`src/rtl/seq_mult_pkg.sv`:
```
// Shared types and sizing helpers for the sequential shift-and-add multiplier-accumulator.
package seq_mult_pkg;

  typedef enum logic [1:0] {
    IDLE = 2'd0,
    RUN  = 2'd1,
    DONE = 2'd2
  } state_t;

  function automatic int STEP_W(input int width);
    return (width < 3) ? 1 : $clog2(width);
  endfunction

  function automatic int RESULT_W(input int width, input int guard);
    return 2 * width + guard;
  endfunction

endpackage

```
`src/rtl/seq_mult_if.sv`:
```
// Operand/result bundle between a requester (master) and the multiplier (slave).
interface seq_mult_if #(
  parameter int WIDTH = 8,
  parameter int GUARD = 4
);
  import seq_mult_pkg::*;
  localparam int P = RESULT_W(WIDTH, GUARD);

  logic             start_i;
  logic [WIDTH-1:0] a_i;
  logic [WIDTH-1:0] b_i;
  logic             signed_i;
  logic             accum_i;
  logic             clear_i;
  logic             busy_o;
  logic             done_o;
  logic [P-1:0]     result_o;
  logic             ovf_o;

  modport master (
    output start_i, a_i, b_i, signed_i, accum_i, clear_i,
    input  busy_o, done_o, result_o, ovf_o
  );

  modport slave (
    input  start_i, a_i, b_i, signed_i, accum_i, clear_i,
    output busy_o, done_o, result_o, ovf_o
  );
endinterface

```
`src/rtl/seq_mult_step.sv`:
```
// One shift-and-add step: add or subtract a pre-shifted partial product at P+1 bits,
// flagging a wrap out of the P-bit result (carry/borrow unsigned, sign mismatch signed).
module seq_mult_step #(
  parameter int P = 20
) (
  input  logic [P-1:0] i_w,
  input  logic [P-1:0] i_addend,
  input  logic         i_sub,
  input  logic         i_sgn,
  output logic [P-1:0] o_sum,
  output logic         o_wrap
);
  logic [P:0] w_x;
  logic [P:0] w_y;
  logic [P:0] w_s;

  always_comb begin
    w_x    = {i_sgn & i_w[P-1], i_w};
    w_y    = {i_sgn & i_addend[P-1], i_addend};
    w_s    = i_sub ? (w_x - w_y) : (w_x + w_y);
    o_sum  = w_s[P-1:0];
    o_wrap = i_sgn ? (w_s[P] ^ w_s[P-1]) : w_s[P];
  end
endmodule

```
`src/rtl/seq_mult.sv`:
```
// Sequential multiplier-accumulator: one multiplier bit per cycle, result and
// sticky overflow published in a single DONE cycle, back-to-back starts from DONE.
module seq_mult
  import seq_mult_pkg::*;
#(
  parameter int WIDTH = 8,
  parameter int GUARD = 4
) (
  input  logic       clk,
  input  logic       rst,
  seq_mult_if.slave  bus
);
  localparam int P  = RESULT_W(WIDTH, GUARD);
  localparam int KW = STEP_W(WIDTH);

  state_t           r_state;
  logic [WIDTH-1:0] r_a;
  logic [WIDTH-1:0] r_b;
  logic             r_sgn;
  logic             r_acc;
  logic [P-1:0]     r_w;
  logic [KW-1:0]    r_k;
  logic             r_ovfp;
  logic [P-1:0]     r_result;
  logic             r_ovf;
  logic             r_done;
  logic             r_busy;

  logic [P-1:0] w_ext;
  logic [P-1:0] w_addend;
  logic [P-1:0] w_sum;
  logic         w_wrap;
  logic         w_last;

  assign w_ext    = {{(P-WIDTH){r_sgn & r_a[WIDTH-1]}}, r_a};
  assign w_addend = w_ext << r_k;
  assign w_last   = (r_k == KW'(WIDTH-1));

  // Two's-complement MSB carries negative weight, hence the final-step subtract.
  seq_mult_step #(.P(P)) u_step (
    .i_w      (r_w),
    .i_addend (w_addend),
    .i_sub    (r_sgn & w_last),
    .i_sgn    (r_sgn),
    .o_sum    (w_sum),
    .o_wrap   (w_wrap)
  );

  always_ff @(posedge clk or posedge rst) begin
    if (rst) begin
      r_state  <= IDLE;
      r_a      <= '0;
      r_b      <= '0;
      r_sgn    <= 1'b0;
      r_acc    <= 1'b0;
      r_w      <= '0;
      r_k      <= '0;
      r_ovfp   <= 1'b0;
      r_result <= '0;
      r_ovf    <= 1'b0;
      r_done   <= 1'b0;
      r_busy   <= 1'b0;
    end else begin
      r_done <= 1'b0;
      unique case (r_state)
        IDLE, DONE: begin
          if (r_state == DONE) begin
            r_result <= r_w;
            r_ovf    <= (r_ovf & r_acc) | r_ovfp;
            r_done   <= 1'b1;
          end
          if (bus.clear_i) begin
            r_result <= '0;
            r_ovf    <= 1'b0;
          end
          if (bus.start_i) begin
            r_a     <= bus.a_i;
            r_b     <= bus.b_i;
            r_sgn   <= bus.signed_i;
            r_acc   <= bus.accum_i;
            // In DONE the value being published is r_w itself, so accumulate from it.
            if (bus.accum_i && !bus.clear_i)
              r_w <= (r_state == DONE) ? r_w : r_result;
            else
              r_w <= '0;
            r_k     <= '0;
            r_ovfp  <= 1'b0;
            r_busy  <= 1'b1;
            r_state <= RUN;
          end else begin
            r_state <= IDLE;
          end
        end
        RUN: begin
          if (r_b[r_k]) begin
            r_w <= w_sum;
            if (w_wrap) r_ovfp <= 1'b1;
          end
          r_k <= r_k + 1'b1;
          if (w_last) begin
            r_busy  <= 1'b0;
            r_state <= DONE;
          end
        end
        default: r_state <= IDLE;
      endcase
    end
  end

  assign bus.busy_o   = r_busy;
  assign bus.done_o   = r_done;
  assign bus.result_o = r_result;
  assign bus.ovf_o    = r_ovf;
endmodule

```
`src/flat_wrapper.sv`:
```
// flat-port wrapper written by rule: the top's interface ports become plain ports
module seq_mult_flat import seq_mult_pkg::*;
#(
  parameter int WIDTH = 8,
  parameter int GUARD = 4
)
  (clk, rst, bus_start_i, bus_a_i, bus_b_i, bus_signed_i, bus_accum_i, bus_clear_i, bus_busy_o, bus_done_o, bus_result_o, bus_ovf_o);
  seq_mult_if #(.WIDTH(WIDTH), .GUARD(GUARD)) bus_i ();
  input  logic clk;
  input  logic rst;
  input wire logic [$bits(bus_i.start_i)-1:0] bus_start_i;
  input wire logic [$bits(bus_i.a_i)-1:0] bus_a_i;
  input wire logic [$bits(bus_i.b_i)-1:0] bus_b_i;
  input wire logic [$bits(bus_i.signed_i)-1:0] bus_signed_i;
  input wire logic [$bits(bus_i.accum_i)-1:0] bus_accum_i;
  input wire logic [$bits(bus_i.clear_i)-1:0] bus_clear_i;
  output wire logic [$bits(bus_i.busy_o)-1:0] bus_busy_o;
  output wire logic [$bits(bus_i.done_o)-1:0] bus_done_o;
  output wire logic [$bits(bus_i.result_o)-1:0] bus_result_o;
  output wire logic [$bits(bus_i.ovf_o)-1:0] bus_ovf_o;
  assign bus_i.start_i = bus_start_i;
  assign bus_i.a_i = bus_a_i;
  assign bus_i.b_i = bus_b_i;
  assign bus_i.signed_i = bus_signed_i;
  assign bus_i.accum_i = bus_accum_i;
  assign bus_i.clear_i = bus_clear_i;
  assign bus_busy_o = bus_i.busy_o;
  assign bus_done_o = bus_i.done_o;
  assign bus_result_o = bus_i.result_o;
  assign bus_ovf_o = bus_i.ovf_o;
  seq_mult #(.WIDTH(WIDTH), .GUARD(GUARD)) u_core (.clk(clk), .rst(rst), .bus(bus_i));
endmodule
```
`config.mk`:
```
export PLATFORM = ihp-sg13g2
export DESIGN_NAME = seq_mult_flat
export DESIGN_NICKNAME = d
export VERILOG_FILES = /design/src/rtl/seq_mult_pkg.sv /design/src/rtl/seq_mult_if.sv /design/src/rtl/seq_mult_step.sv /design/src/rtl/seq_mult.sv /design/src/flat_wrapper.sv
export SDC_FILE = /design/constraint.sdc
export NUM_CORES = 1
export LEC_CHECK = 0
export ABC_AREA = 1
export CORE_MARGIN = 20
export CORE_UTILIZATION = 49
export CTS_CLUSTER_DIAMETER = 100
export DETAILED_ROUTE_END_ITERATION = 10
export DONT_BUFFER_PORTS = 1
export GPL_ROUTABILITY_DRIVEN = 0
export MAX_ROUTING_LAYER = Metal4
export PLACE_DENSITY_LB_ADDON = 0.05
export SETUP_SLACK_MARGIN = 0.4
export SKIP_CTS_REPAIR_TIMING = 1
export SYNTH_ARGS = -nofsm -noshare
export SYNTH_HDL_FRONTEND = slang
export SYNTH_SLANG_ARGS = --single-unit
export TNS_END_PERCENT = 1
```
`constraint.sdc`:
```
create_clock -name clk -period 2.5 [get_ports clk]
set_clock_uncertainty 0.05 [all_clocks]
set_input_delay 0.5 -clock clk [delete_from_list [all_inputs] [get_ports clk]]
set_output_delay 0.5 -clock clk [all_outputs]
set_load 0.005 [all_outputs]
```
== Yosys cells after proc, flatten, opt, wreduce, memory -nomap -nowiden ==
Cells that the tools add are included.
W data, S select, Z words.

* Output and inout bits: 23
* Flip-flop bits (word level): 67

* Bitwise gates (word level): 7
* $add $sub $neg: 3
* Shift operators: 1
* Equal/unequal tests: 7
* Reduce and logical (&&, ||, !) cells: 12
* Magnitude comparators: 1
* Mux-type cells: 26

{| class="wikitable"
|+ Operator list
! cell !! count
|-
| $mux W20 || 5
|-
| $pmux W20 S2 || 1
|-
| $add A21 B21 Y21 || 1
|-
| $mux W21 || 1
|-
| $sub A21 B21 Y21 || 1
|-
| $shl A20 B3 Y20 || 1
|-
| $mux W1 || 12
|-
| $pmux W3 S2 || 1
|-
| $reduce_and A2 Y1 || 3
|-
| $reduce_and A3 Y1 || 2
|-
| $and A1 B1 Y1 || 5
|-
| $lt A3 B4 Y1 const B || 1
|-
| $ne A2 B1 Y1 const B || 2
|-
| $ne A2 B2 Y1 const B || 2
|-
| $pmux W1 S2 || 2
|-
| $pmux W2 S2 || 1
|-
| $reduce_and A4 Y1 || 1
|-
| $reduce_bool A2 Y1 || 2
|-
| $add A3 B1 Y3 const B || 1
|-
| $bmux W1 S3 || 1
|-
| $eq A3 B3 Y1 const B || 1
|-
| $mux W3 || 1
|-
| $eq A2 B1 Y1 const B || 1
|-
| $eq A2 B2 Y1 const B || 1
|-
| other kinds (7) || 7
|}

== Depth between registers and ports, before layout ==
Gate-level depths: netlist (run 1).

* Depth after elaboration: 10
* Mapped depth: 37

== By module ==
From an unflattened synthesis (run 1), not the netlist that was laid out.

* Cells, all modules: 689
* Area, all modules: 8850.6 um2

{| class="wikitable"
|+ By module, submodules not included
! module !! seq. area each (um2) !! area an instance (um2) !! instances !! cells an instance
|-
| seq_mult || 3282.2 || 6729.5 || 1 || 463
|-
| seq_mult_step || 0.0 || 2121.0 || 1 || 226
|}

== Worst setup path after synthesis (run 1) ==
Ideal clock, no wire load.

* Path kind: register -> register
* Start: register u_core.r_k[0]
* End: register u_core.r_ovfp
* Setup time: 0.118 ns
* Setup slack: -0.120 ns
* Buffers on the path: 1
* Cell stages (with the launch flop): 33
* Period minus slack after synthesis: 2.620 ns
* Data arrival time: 2.452 ns
* Cells stage by stage: dfrbpq_1 -> buf_16 -> inv_16 -> nand2_2 -> nand2_2 -> a21oi_2 -> nand2_2 -> nand2_2 -> nand2b_2 -> nor2_2 -> nand2b_2 -> xnor2_1 -> xnor2_1 -> nand3_1 -> nand2_2 -> nand3_1 -> nand2_2 -> nand3_1 -> nand2_2 -> nand3_1 -> nand2_2 -> nand3_1 -> nand2_2 -> nand4_1 -> nand2_2 -> nand3_1 -> nand2_2 -> xnor2_1 -> nand2_1 -> nand3_1 -> nand2_1 -> nand2_2 -> nand2_2

* Longest elaborated chain between the ends: 8
* Elaborated cells on any way between the ends: 14
* Those cells by class: add/sub (2); eq/ne (3); shift (1); mux (4); bitwise (3); reduce/logical (1)

{| class="wikitable"
|+ Ends and longest elaborated chain
! what !! RTL line !! RTL
|-
| from (decl) || seq_mult.sv:22 || <nowiki>logic [KW-1:0] r_k;</nowiki>
|-
| from (signal assigned) || seq_mult.sv:99 || <nowiki>r_k <= r_k + 1'b1;</nowiki>
|-
| $shl A20 B3 Y20 || seq_mult.sv:36 || <nowiki>assign w_addend = w_ext << r_k;</nowiki>
|-
| $and A1 B1 Y1 || seq_mult_step.sv:19 || <nowiki>w_y = {i_sgn & i_addend[P-1], i_addend};</nowiki>
|-
| $add A21 B21 Y21 or $sub A21 B21 Y21 (tied branches) || seq_mult_step.sv:20 || <nowiki>w_s = i_sub ? (w_x - w_y) : (w_x + w_y);</nowiki>
|-
| $mux W21 || seq_mult_step.sv:20 ||
|-
| $xor A1 B1 Y1 || seq_mult_step.sv:22 || <nowiki>o_wrap = i_sgn ? (w_s[P] ^ w_s[P-1]) : w_s[P];</nowiki>
|-
| $mux W1 || seq_mult_step.sv:22 ||
|-
| $ne A2 B2 Y1 (no source line) || - ||
|-
| $reduce_and A4 Y1 (no source line) (*) || - ||
|-
| to (signal assigned) || seq_mult.sv:58 || <nowiki>r_ovfp <= 1'b0;</nowiki>
|-
| to (signal assigned) || seq_mult.sv:87 || <nowiki>r_ovfp <= 1'b0;</nowiki>
|-
| to (signal assigned) || seq_mult.sv:97 || <nowiki>if (w_wrap) r_ovfp <= 1'b1;</nowiki>
|-
| to (decl) || seq_mult.sv:23 || <nowiki>logic r_ovfp;</nowiki>
|}

Mark *: on every way between the ends. The rest lies on a longest branch, timed or not. The select of a mux whose other input is x is not followed.
A chain may end at the register's enable or synchronous reset.

== Worst setup path after layout (run 1) ==
* Start: register u_core.r_k[0]
* End: register u_core.r_w[15]

* Longest elaborated chain between the ends: 5
* Elaborated cells on any way between the ends: 12
* Those cells by class: add/sub (2); eq/ne (2); shift (1); mux (5); bitwise (1); reduce/logical (1)

{| class="wikitable"
|+ Ends and longest elaborated chain
! what !! RTL line !! RTL
|-
| $shl A20 B3 Y20 or $eq A3 B3 Y1 (tied branches) || seq_mult.sv:36, seq_mult.sv:37 ||
|-
| $add A21 B21 Y21, or another cell as far along || seq_mult_step.sv:20 ||
|-
| $mux W21 || seq_mult_step.sv:20 ||
|-
| $mux W20 || seq_mult.sv:95 || <nowiki>if (r_b[r_k]) begin</nowiki>
|-
| $pmux W20 S2 || seq_mult.sv:65 || <nowiki>unique case (r_state)</nowiki>
|-
| to (signal assigned) || seq_mult.sv:83 || <nowiki>r_w <= (r_state == DONE) ? r_w : r_result;</nowiki>
|-
| to (signal assigned) || seq_mult.sv:96 || <nowiki>r_w <= w_sum;</nowiki>
|-
| to (decl) || seq_mult.sv:21 || <nowiki>logic [P-1:0] r_w;</nowiki>
|}

Parallel ways exist; a longest one is shown, timed or not. The select of a mux whose other input is x is not followed.

==> metrics, run 1 <==
FF-to-FF End u_core.r_w[15]$_DFFE_PP0P_; Post-Synthesis Cells 615; Compound-Gate Fraction of Synth Area 18.4%; tapcell count 0; R2R Setup Slk -0.53 ns; max incr delay on CP 0.19 ns; CTS buffer count 17; Crit. End Element flop; status finished, violations left; CP arrival 3.19 ns; initial core utilization 50.8%; largest family of logic cells by synthesized area simple AND/OR/NAND/NOR gates; Sink Count 67; synth warn 1; multi-input logic area 4210 um^2; buffer and inverter count on the worst path 11; fill count 902; Clk Latency, worst-skew pair 0.34 ns; Reg clk slew, reported paths 0.03 ns; Synth top area share 40.3%; H-tree lvl count 4; R2R Path Start u_core.r_k[0]$_DFFE_PP0P_; # port buffers 0; Required @ worst endpoint 2.66 ns; Tmin final 3.03 ns; delay-heaviest family, CP simple AND/OR/NAND/NOR gates; Die Wd 169 um; Yosys reg bits 67; Hold WC Path Type input port to flop; failing checks max-fanout violations, negative setup slack; Synth cell types 31; Core Region 16000 um^2; final worst slack -0.528 ns; global route total overflow 0; die height 169 um; Final Util 61.6%; share of post-route cells with drive strength above 1 9.79%; final wirelength 16700 um; Fmax achieved 330 MHz; Final Setup Violations 7; leading area contributor after synthesis dfrbpq_1; first-pass GRT wire length 26900 um; total track usage 11.3%; FF-to-FF path depth 35; vias in the first global route 4556; Layout area overhead 21.5%; Max clock buf depth 2; ant diodes 0; Hold EP u_core.bus.ovf_o$_DFFE_PP0P_; 1st-iter DRT viols 199; Reg area 3280 um^2; Slowest-stage cell, CP dfrbpq_2; post-synthesis mux area share 2.90%; dpl hpwl 13100 um; Final Max Tran Viols 0; CP startpoint kind flop; Vias 4617; RSZ-0062 raised after global routing yes; post-route ant nets 0; crit share post-route 121%; Mapped Area 8140 um^2; Max transition margin 82.2%; CTS tree done; CP max FO 8; register area share after synthesis 40.3%; Avg Vias per Cell 5.65; Metal4 WL 606 um; Hold Path Depth 1; HP Start bus_clear_i; DRT Metal2 WL 9040 um; Metal3 WL 7040 um; Root Driver buf_4; max-fanout violation count 1; area of the die 28500 um^2; post-synthesis area per instance 13.2 um^2; largest net degree at the start of global routing 17; row cnt 33; total iterations of the first detailed-routing run 4; # DRC 0; DR WL/cell 20.4 um; Ports 45; initial antenna violation count 0; crit path kind flop to flop; Synth area leaders dfrbpq_1, nand2_1, o21ai_1; Worst Tran Pin Value 0.447 ns; simple-gate area share of the yosys netlist 27.1%; Final Hold Viols 0; Worst path most repeated cell nand2_2; Syn Nets 637; Nets 828; XOR/XNOR Fraction of Synth Area 2.67%; Max Cap Viol 0
## through the flow
step / setup TNS (ns) / instances / cell area [um^2] / hold slack [ns] / worst slack (ns)
after detailed placement: -0.913 / 771 / 9260 / 0.236 / -0.366
after floorplan: -0.120 / 615 / 8140 / 0.219 / -0.120
after global routing: -4.35 / 817 / 9890 / 0.166 / -0.740
final: -2.17 / 817 / 9890 / 0.201 / -0.528
after global placement: -0.563 / 771 / 9260 / 0.234 / -0.275
after CTS: -1.01 / 801 / 9720 / 0.190 / -0.376
## how the worst max path moves through the flow
stage	to	cells past startpoint	slack (ns)	start
floorplan	u_core.r_ovfp$_DFFE_PP0P_	34	-0.12	u_core.r_k[0]$_DFFE_PP0P_
global placement	u_core.r_ovfp$_DFFE_PP0P_	32	-0.27	u_core.r_k[0]$_DFFE_PP0P_
detailed placement	u_core.r_ovfp$_DFFE_PP0P_	32	-0.37	u_core.r_k[0]$_DFFE_PP0P_
CTS	u_core.r_ovfp$_DFFE_PP0P_	30	-0.38	u_core.r_k[0]$_DFFE_PP0P_
global route	u_core.r_w[15]$_DFFE_PP0P_	34	-0.74	u_core.r_k[0]$_DFFE_PP0P_
finish	u_core.r_w[15]$_DFFE_PP0P_	35	-0.53	u_core.r_k[0]$_DFFE_PP0P_
## sequential cells by signal (all words and copies together), names as in the netlist
register / count
u_core.bus.busy_o: 1
u_core.bus.done_o: 1
u_core.bus.ovf_o: 1
u_core.bus.result_o: 20
u_core.r_a: 8
u_core.r_acc: 1
u_core.r_b: 8
u_core.r_k: 3
u_core.r_ovfp: 1
u_core.r_sgn: 1
u_core.r_state: 2
u_core.r_w: 20
## cells by family after synthesis
kind of cell | Yosys count
xor+xnor | 15
simple gates | 260
compound gates | 156
buf+inv | 104
flops | 67
mux | 13
## cell type report
type / instances / share of cell area (%)
flip-flops and latches: 67 / 33.2
multi-input cells: 444 / 42.5
inverters: 79 / 4.70
repair buffers: 197 / 14.9
clock buffers: 17 / 3.96
clock inverters: 13 / 0.715
## cell usage after synthesis
library cell,count
nand2_2,24
buf_4,2
inv_1,75
a21oi_2,3
inv_2,3
nand2_1,103
a21oi_1,61
nor2_1,52
buf_16,1
nand2b_2,4
o21ai_1,64
nand2b_1,7
and2_1,7
buf_1,17
buf_2,5
nor3_1,3
a22oi_1,23
dfrbpq_1,67
nand4_1,3
inv_16,1
nand3b_1,10
nor3_2,1
mux2_1,13
nor2b_1,8
nor2_2,7
nand3_1,28
xnor2_1,13
a221oi_1,3
xor2_1,2
or2_1,3
a21o_1,2
## cells in the final DEF (no fill, tap or decap), drive strengths merged
cell type  instances
nand3b            10
nand2b            11
xor2               2
a21oi             64
xnor2             13
mux2              13
buf              214
dfrbpq            67
a221oi             3
a22oi             23
nor2b              8
o21ai             64
or2                3
nand2            127
nor2              59
a21o               2
nand4              3
inv               92
and2               7
nor3               4
nand3             28
## routing by layer
layer / global-route usage (%) / vias to the layer above / share of wire (%)
Metal1: - / 2470 / -
Metal2: 20.8 / 2037 / 54
Metal3: 12.6 / 110 / 42
Metal4: 0 / 0 / 3.6
Metal5: - / - / 0
## worst reg2reg max path, delay by kind of cell, from the launching register on
family                    cells  stage delay, ns
AOI/OAI and AO/OA             4            0.31
xor gates and xnor gates      1            0.14
buffers and inverters        11            0.73
DFF                           1            0.19
and+or+nand+nor              19            1.49
Power of run 1 is left out: the tool's default activity adds up to more than one toggle a clock period on the data nets, which glitch-free logic cannot reach.
==> run 2: changes to the inputs <==
- REMOVE_ABC_BUFFERS: unset -> 1
- clock period: 2.5 -> 3.2 ns (I/O delays scaled with it)
==> run 2 against run 1 <==
Compared with the run above:
- the flow finishes with violations (max-fanout violations)
- global-route usage fell by 0.38 points
- worst setup slack better by 0.62 ns
- design area down 8.8%
- register-to-register slack improved by 0.62 ns
- utilization shrank 5.4 points
- flip-flop and latch count is the same
- critical path depth shrank 2
- maximum frequency decreased by 2.6%
- non-clock buffer count decreased by 121
- die area is the same
- first-iteration DRC count rose by 14%
- critical endpoint is now u_core.r_ovfp$_DFFE_PP0P_
- highest routed layer unchanged
==> metrics, run 2 (synthesis gave the netlist of run 1 again) <==
CTS buffer count 17 (unchanged); Hold WC Path Type flop to flop (was input port to flop); dpl hpwl 12600 um (was 13100 um); Layout area overhead 10.8% (was 21.5%); Final Hold Viols 0 (unchanged); Root Driver buf_4 (unchanged); Avg Vias per Cell 6.19 (was 5.65); Fmax achieved 322 MHz (was 330 MHz); share of post-route cells with drive strength above 1 12.5% (was 9.79%); Slowest-stage cell, CP dfrbpq_2 (unchanged); GR Layer Usage Metal3 12.3% (was 12.6%); Crit. End Element flop (unchanged); Final Setup Violations 0 (was 7); total track usage 10.9% (was 11.3%); most common cell after layout, fill and taps aside nand2_1 (was buf_1); Core Region 16000 um^2 (unchanged); largest net degree at the start of global routing 17 (unchanged); vias in the first global route 4295 (was 4556); DR WL/cell 23.3 um (was 20.4 um); initial antenna violation count 0 (unchanged); Required @ worst endpoint 3.37 ns (was 2.66 ns); crit share post-route 97.2% (was 121%); Sink Count 67 (unchanged); Tmin final 3.11 ns (was 3.03 ns); tapcell count 0 (unchanged); Worst Tran Pin Value 0.400 ns (was 0.447 ns); status finished, violations left (unchanged); first-pass GRT wire length 25900 um (was 26900 um); Die Wd 169 um (unchanged); Nets 707 (was 828); final wirelength 16200 um (was 16700 um); global route total overflow 0 (unchanged); area post-placement 8220 um^2 (was 9260 um^2); row cnt 33 (unchanged); CP arrival 3.28 ns (was 3.19 ns); Final Util 56.2% (was 61.6%); post-route cell area 9020 um^2 (was 9890 um^2); Clk Latency, worst-skew pair 0.34 ns (about the same); Metal4 Resource Use GR 0.305% (was 0%); CP max FO 5 (was 8); CTS tree done (unchanged); total iterations of the first detailed-routing run 4 (unchanged); FF-to-FF path depth 33 (was 35); failing checks max-fanout violations (was max-fanout violations, negative setup slack); post-route ant nets 0 (unchanged); Max clock buf depth 2 (unchanged); initial core utilization 50.8% (unchanged); Hold Path Depth 2 (was 1); Fin Hold WS 0.241 ns (was 0.201 ns); Metal2 GRT Util 19.7% (was 20.8%); Ports 45 (unchanged); H-tree lvl count 4 (unchanged); 1st-iter DRT viols 226 (was 199); Max Cap Viol 0 (unchanged); layer with the highest usage Metal2 (unchanged); max incr delay on CP 0.25 ns (was 0.19 ns); die height 169 um (unchanged); # port buffers 0 (unchanged); Reg clk slew, reported paths 0.03 ns (about the same); ant diodes 0 (unchanged); Final Max Tran Viols 0 (unchanged); # DRC 0 (unchanged); Vias 4309 (was 4617); CP startpoint kind flop (unchanged); Max transition margin 84.1% (was 82.2%); crit path kind flop to flop (unchanged); area of the die 28500 um^2 (unchanged); commonest non-fill, non-tap cells in the layout nand2_1, inv_1, buf_1 (was buf_1, nand2_1, inv_1); max-fanout violation count 1 (unchanged); RSZ-0062 raised after global routing yes (unchanged)
[run 2: cell count changes in the layout (fill, tap and decap cells not counted), moves of 2 or more]
cell and change:
buf_1 -120, nand2_1 -7, nand2_2 +7, buf_4 -3, buf_2 +2
[run 2: final timing paths]
| kind | end | slack, ns | from |
|---|---|---|---|
| min in group asynchronous | u_core.r_w[12]$_DFFE_PP0P_ | 0.58 | rst |
| hold / removal | u_core.r_acc$_DFFE_PP0P_ | 0.24 | u_core.r_acc$_DFFE_PP0P_ |
| max in group asynchronous | u_core.r_a[7]$_DFFE_PP0P_ | 1.98 | rst |
| hold reg to reg | u_core.r_acc$_DFFE_PP0P_ | 0.24 | u_core.r_acc$_DFFE_PP0P_ |
| setup / recovery | u_core.r_ovfp$_DFFE_PP0P_ | 0.09 | u_core.r_k[0]$_DFFE_PP0P_ |
| setup reg to reg | u_core.r_ovfp$_DFFE_PP0P_ | 0.09 | u_core.r_k[0]$_DFFE_PP0P_ |
[run 2: through the flow]
| stage | TNS [ns] | cells | worst slack, ns |
|---|---|---|---|
| final | 0 | 696 | 0.0909 |
| after global routing | -0.389 | 696 | -0.210 |
| after CTS | -0.0101 | 664 | -0.0101 |
| after detailed placement | 0 | 634 | 0.000205 |
| after global placement | 0 | 634 | 0.173 |
| after floorplan | 0 | 590 | 0.353 |
[run 2: metal layers]
layer | routed length [um] | up-vias
Metal5 | 0 | -
Metal4 | 814 | 0
Metal3 | 7090 | 121
Metal2 | 8340 | 1966
Metal1 | - | 2222
[run 2: final cells by class]
type / instances / area, um^2
clock inverters: 13 / 70.8
clock buffers: 17 / 392
repair buffers: 76 / 577
flip-flops and latches: 67 / 3290
multi-input cells: 444 / 4230
inverters: 79 / 464
fillers: 924 / 7030
[run 2: worst max-delay path, delay by kind of cell (launching register included)]
kind	cells	cell delay, ns
AND/OR/NAND/NOR	29	2.30
buffers and inverters	3	0.26
flip-flops	1	0.25
XOR/XNOR	1	0.14
Power of run 2 is left out for the same reason.
==> run 3: changes to the inputs <==
- CORE_ASPECT_RATIO: unset -> 0.6
==> run 3 against run 2 <==
Compared with the run above:
- first-iteration DRC count shrank 7.1%
- the flow still finishes with violations (max-fanout violations)
- register-to-register slack gained 0.07 ns
- hold slack gained 0.0080 ns
- via count shrank 3.2%
- non-clock buffer count shrank 6
- worst setup slack gained 0.070 ns
- critical path depth shrank 2
- flip-flop and latch count is the same
- utilization grew 3.2 points
- cell count shrank 0.86%
- maximum frequency grew 2.3%
- die area grew 1.2%
==> metrics, run 3 (synthesis gave the netlist of run 1 again) <==
Required @ worst endpoint 3.33 ns (was 3.37 ns); delay-heaviest family, CP simple AND/OR/NAND/NOR gates (unchanged); Fin Hold WS 0.249 ns (was 0.241 ns); vias in the first global route 4205 (was 4295); Root Driver buf_8 (was buf_4); crit path kind flop to flop (unchanged); Reg clk slew, reported paths 0.03 ns (about the same); Die Wd 206 um (was 169 um); total track usage 10.8% (was 10.9%); initial antenna violation count 0 (unchanged); largest net degree at the start of global routing 17 (unchanged); Clk Latency, worst-skew pair 0.30 ns (was 0.34 ns); row cnt 25 (was 33); Metal4 WL 256 um (was 814 um); buffer and inverter count on the worst path 1 (was 3); Max transition margin 81.5% (was 84.1%); dpl hpwl 12600 um (about the same); CP arrival 3.17 ns (was 3.28 ns); Nets 701 (was 707); 1st-iter DRT viols 210 (was 226); TNS Setup 0 ns (unchanged); Vias 4169 (was 4309); CP max FO 7 (was 5); Sink Count 67 (unchanged); RSZ-0062 raised after global routing yes (unchanged); total iterations of the first detailed-routing run 4 (unchanged); share of post-route cells with drive strength above 1 11.6% (was 12.5%); Final Hold Viols 0 (unchanged); global route total overflow 0 (unchanged); post-route ant nets 0 (unchanged); CTS tree done (unchanged); Worst path most repeated cell nand2_2; max incr delay on CP 0.28 ns (was 0.25 ns); Metal3 WL 8500 um (was 7090 um); Ports 45 (unchanged); Final Util 59.4% (was 56.2%); final worst slack 0.161 ns (was 0.0909 ns); CTS buffer count 17 (unchanged); Hold WC Path Type flop to flop (unchanged); DRT Metal2 WL 7670 um (was 8340 um); H-tree lvl count 4 (unchanged); failing checks max-fanout violations (unchanged); Avg Vias per Cell 6.04 (was 6.19); Worst Tran Pin Value 0.463 ns (was 0.400 ns); Slowest-stage cell, CP dfrbpq_2 (unchanged); Tmin final 3.04 ns (was 3.11 ns); Final Setup Violations 0 (unchanged); first-pass GRT wire length 25500 um (was 25900 um); Core Region 15700 um^2 (was 16000 um^2); ant diodes 0 (unchanged); final wirelength 16400 um (was 16200 um); die height 140 um (was 169 um); area of the die 28900 um^2 (was 28500 um^2); Crit. End Element flop (unchanged); R2R Setup Slk 0.16 ns (was 0.09 ns); Max clock buf depth 2 (unchanged); commonest non-fill, non-tap cells in the layout nand2_1, inv_1, buf_1 (unchanged); Fmax achieved 329 MHz (was 322 MHz); status finished, violations left (unchanged); # DRC 0 (unchanged); CP startpoint kind flop (unchanged); tapcell count 0 (unchanged); most common cell after layout, fill and taps aside nand2_1 (unchanged); pre-CTS setup slack 0.0469 ns (was 0.000205 ns); Layout area overhead 14.4% (was 10.8%); Max Cap Viol 0 (unchanged); Final Max Tran Viols 0 (unchanged); initial core utilization 51.9% (was 50.8%); DR WL/cell 23.8 um (was 23.3 um); crit share post-route 95.0% (was 97.2%); # port buffers 0 (unchanged); max-fanout violation count 1 (unchanged)
## run 3: cell count changes in the layout (fill, tap and decap cells not counted), sizes merged
cell,before,now
buf,93,87
## run 3: worst reg2reg max path: cells and delay by family, from the launching register on
| kind | cells | stage delay (ns) |
|---|---|---|
| buffers and inverters | 1 | 0.05 |
| AOI/OAI and AO/OA | 1 | 0.12 |
| and+or+nand+nor | 26 | 2.04 |
| DFF | 1 | 0.28 |
| xor gates and xnor gates | 3 | 0.38 |
## run 3: through the flow
step                      std cells  cell area (um^2)
after detailed placement        634              8220
after global placement          634              8220
final                           690              9320
after floorplan                 590              7900
after CTS                       664              9040
after global routing            690              9320
## run 3: final cells by class
class                           instances  area [um^2]
Clock buffer                           17          749
Multi-Input combinational cell        444         4220
Clock inverter                         13         70.8
Inverter                               79          468
Sequential cell                        67         3290
Fill cell                             876         6370
Timing Repair Buffer                   70          528
## run 3: worst paths after layout
kind,startpoint,end,cells past startpoint
min reg2reg,u_core.r_acc$_DFFE_PP0P_,u_core.r_acc$_DFFE_PP0P_,2
max in group asynchronous,rst,u_core.r_w[10]$_DFFE_PP0P_,4
min in group asynchronous,rst,u_core.r_b[0]$_DFFE_PP0P_,1
max,u_core.r_k[0]$_DFFE_PP0P_,u_core.r_ovfp$_DFFE_PP0P_,31
max reg2reg,u_core.r_k[0]$_DFFE_PP0P_,u_core.r_ovfp$_DFFE_PP0P_,31
min,u_core.r_acc$_DFFE_PP0P_,u_core.r_acc$_DFFE_PP0P_,2
## run 3: layer usage
layer	GRT usage (%)	share of wire [%]
Metal3	14.8	52
Metal4	0	1.6
Metal2	16.3	47
Metal5	-	0
Power of run 3 is left out for the same reason.
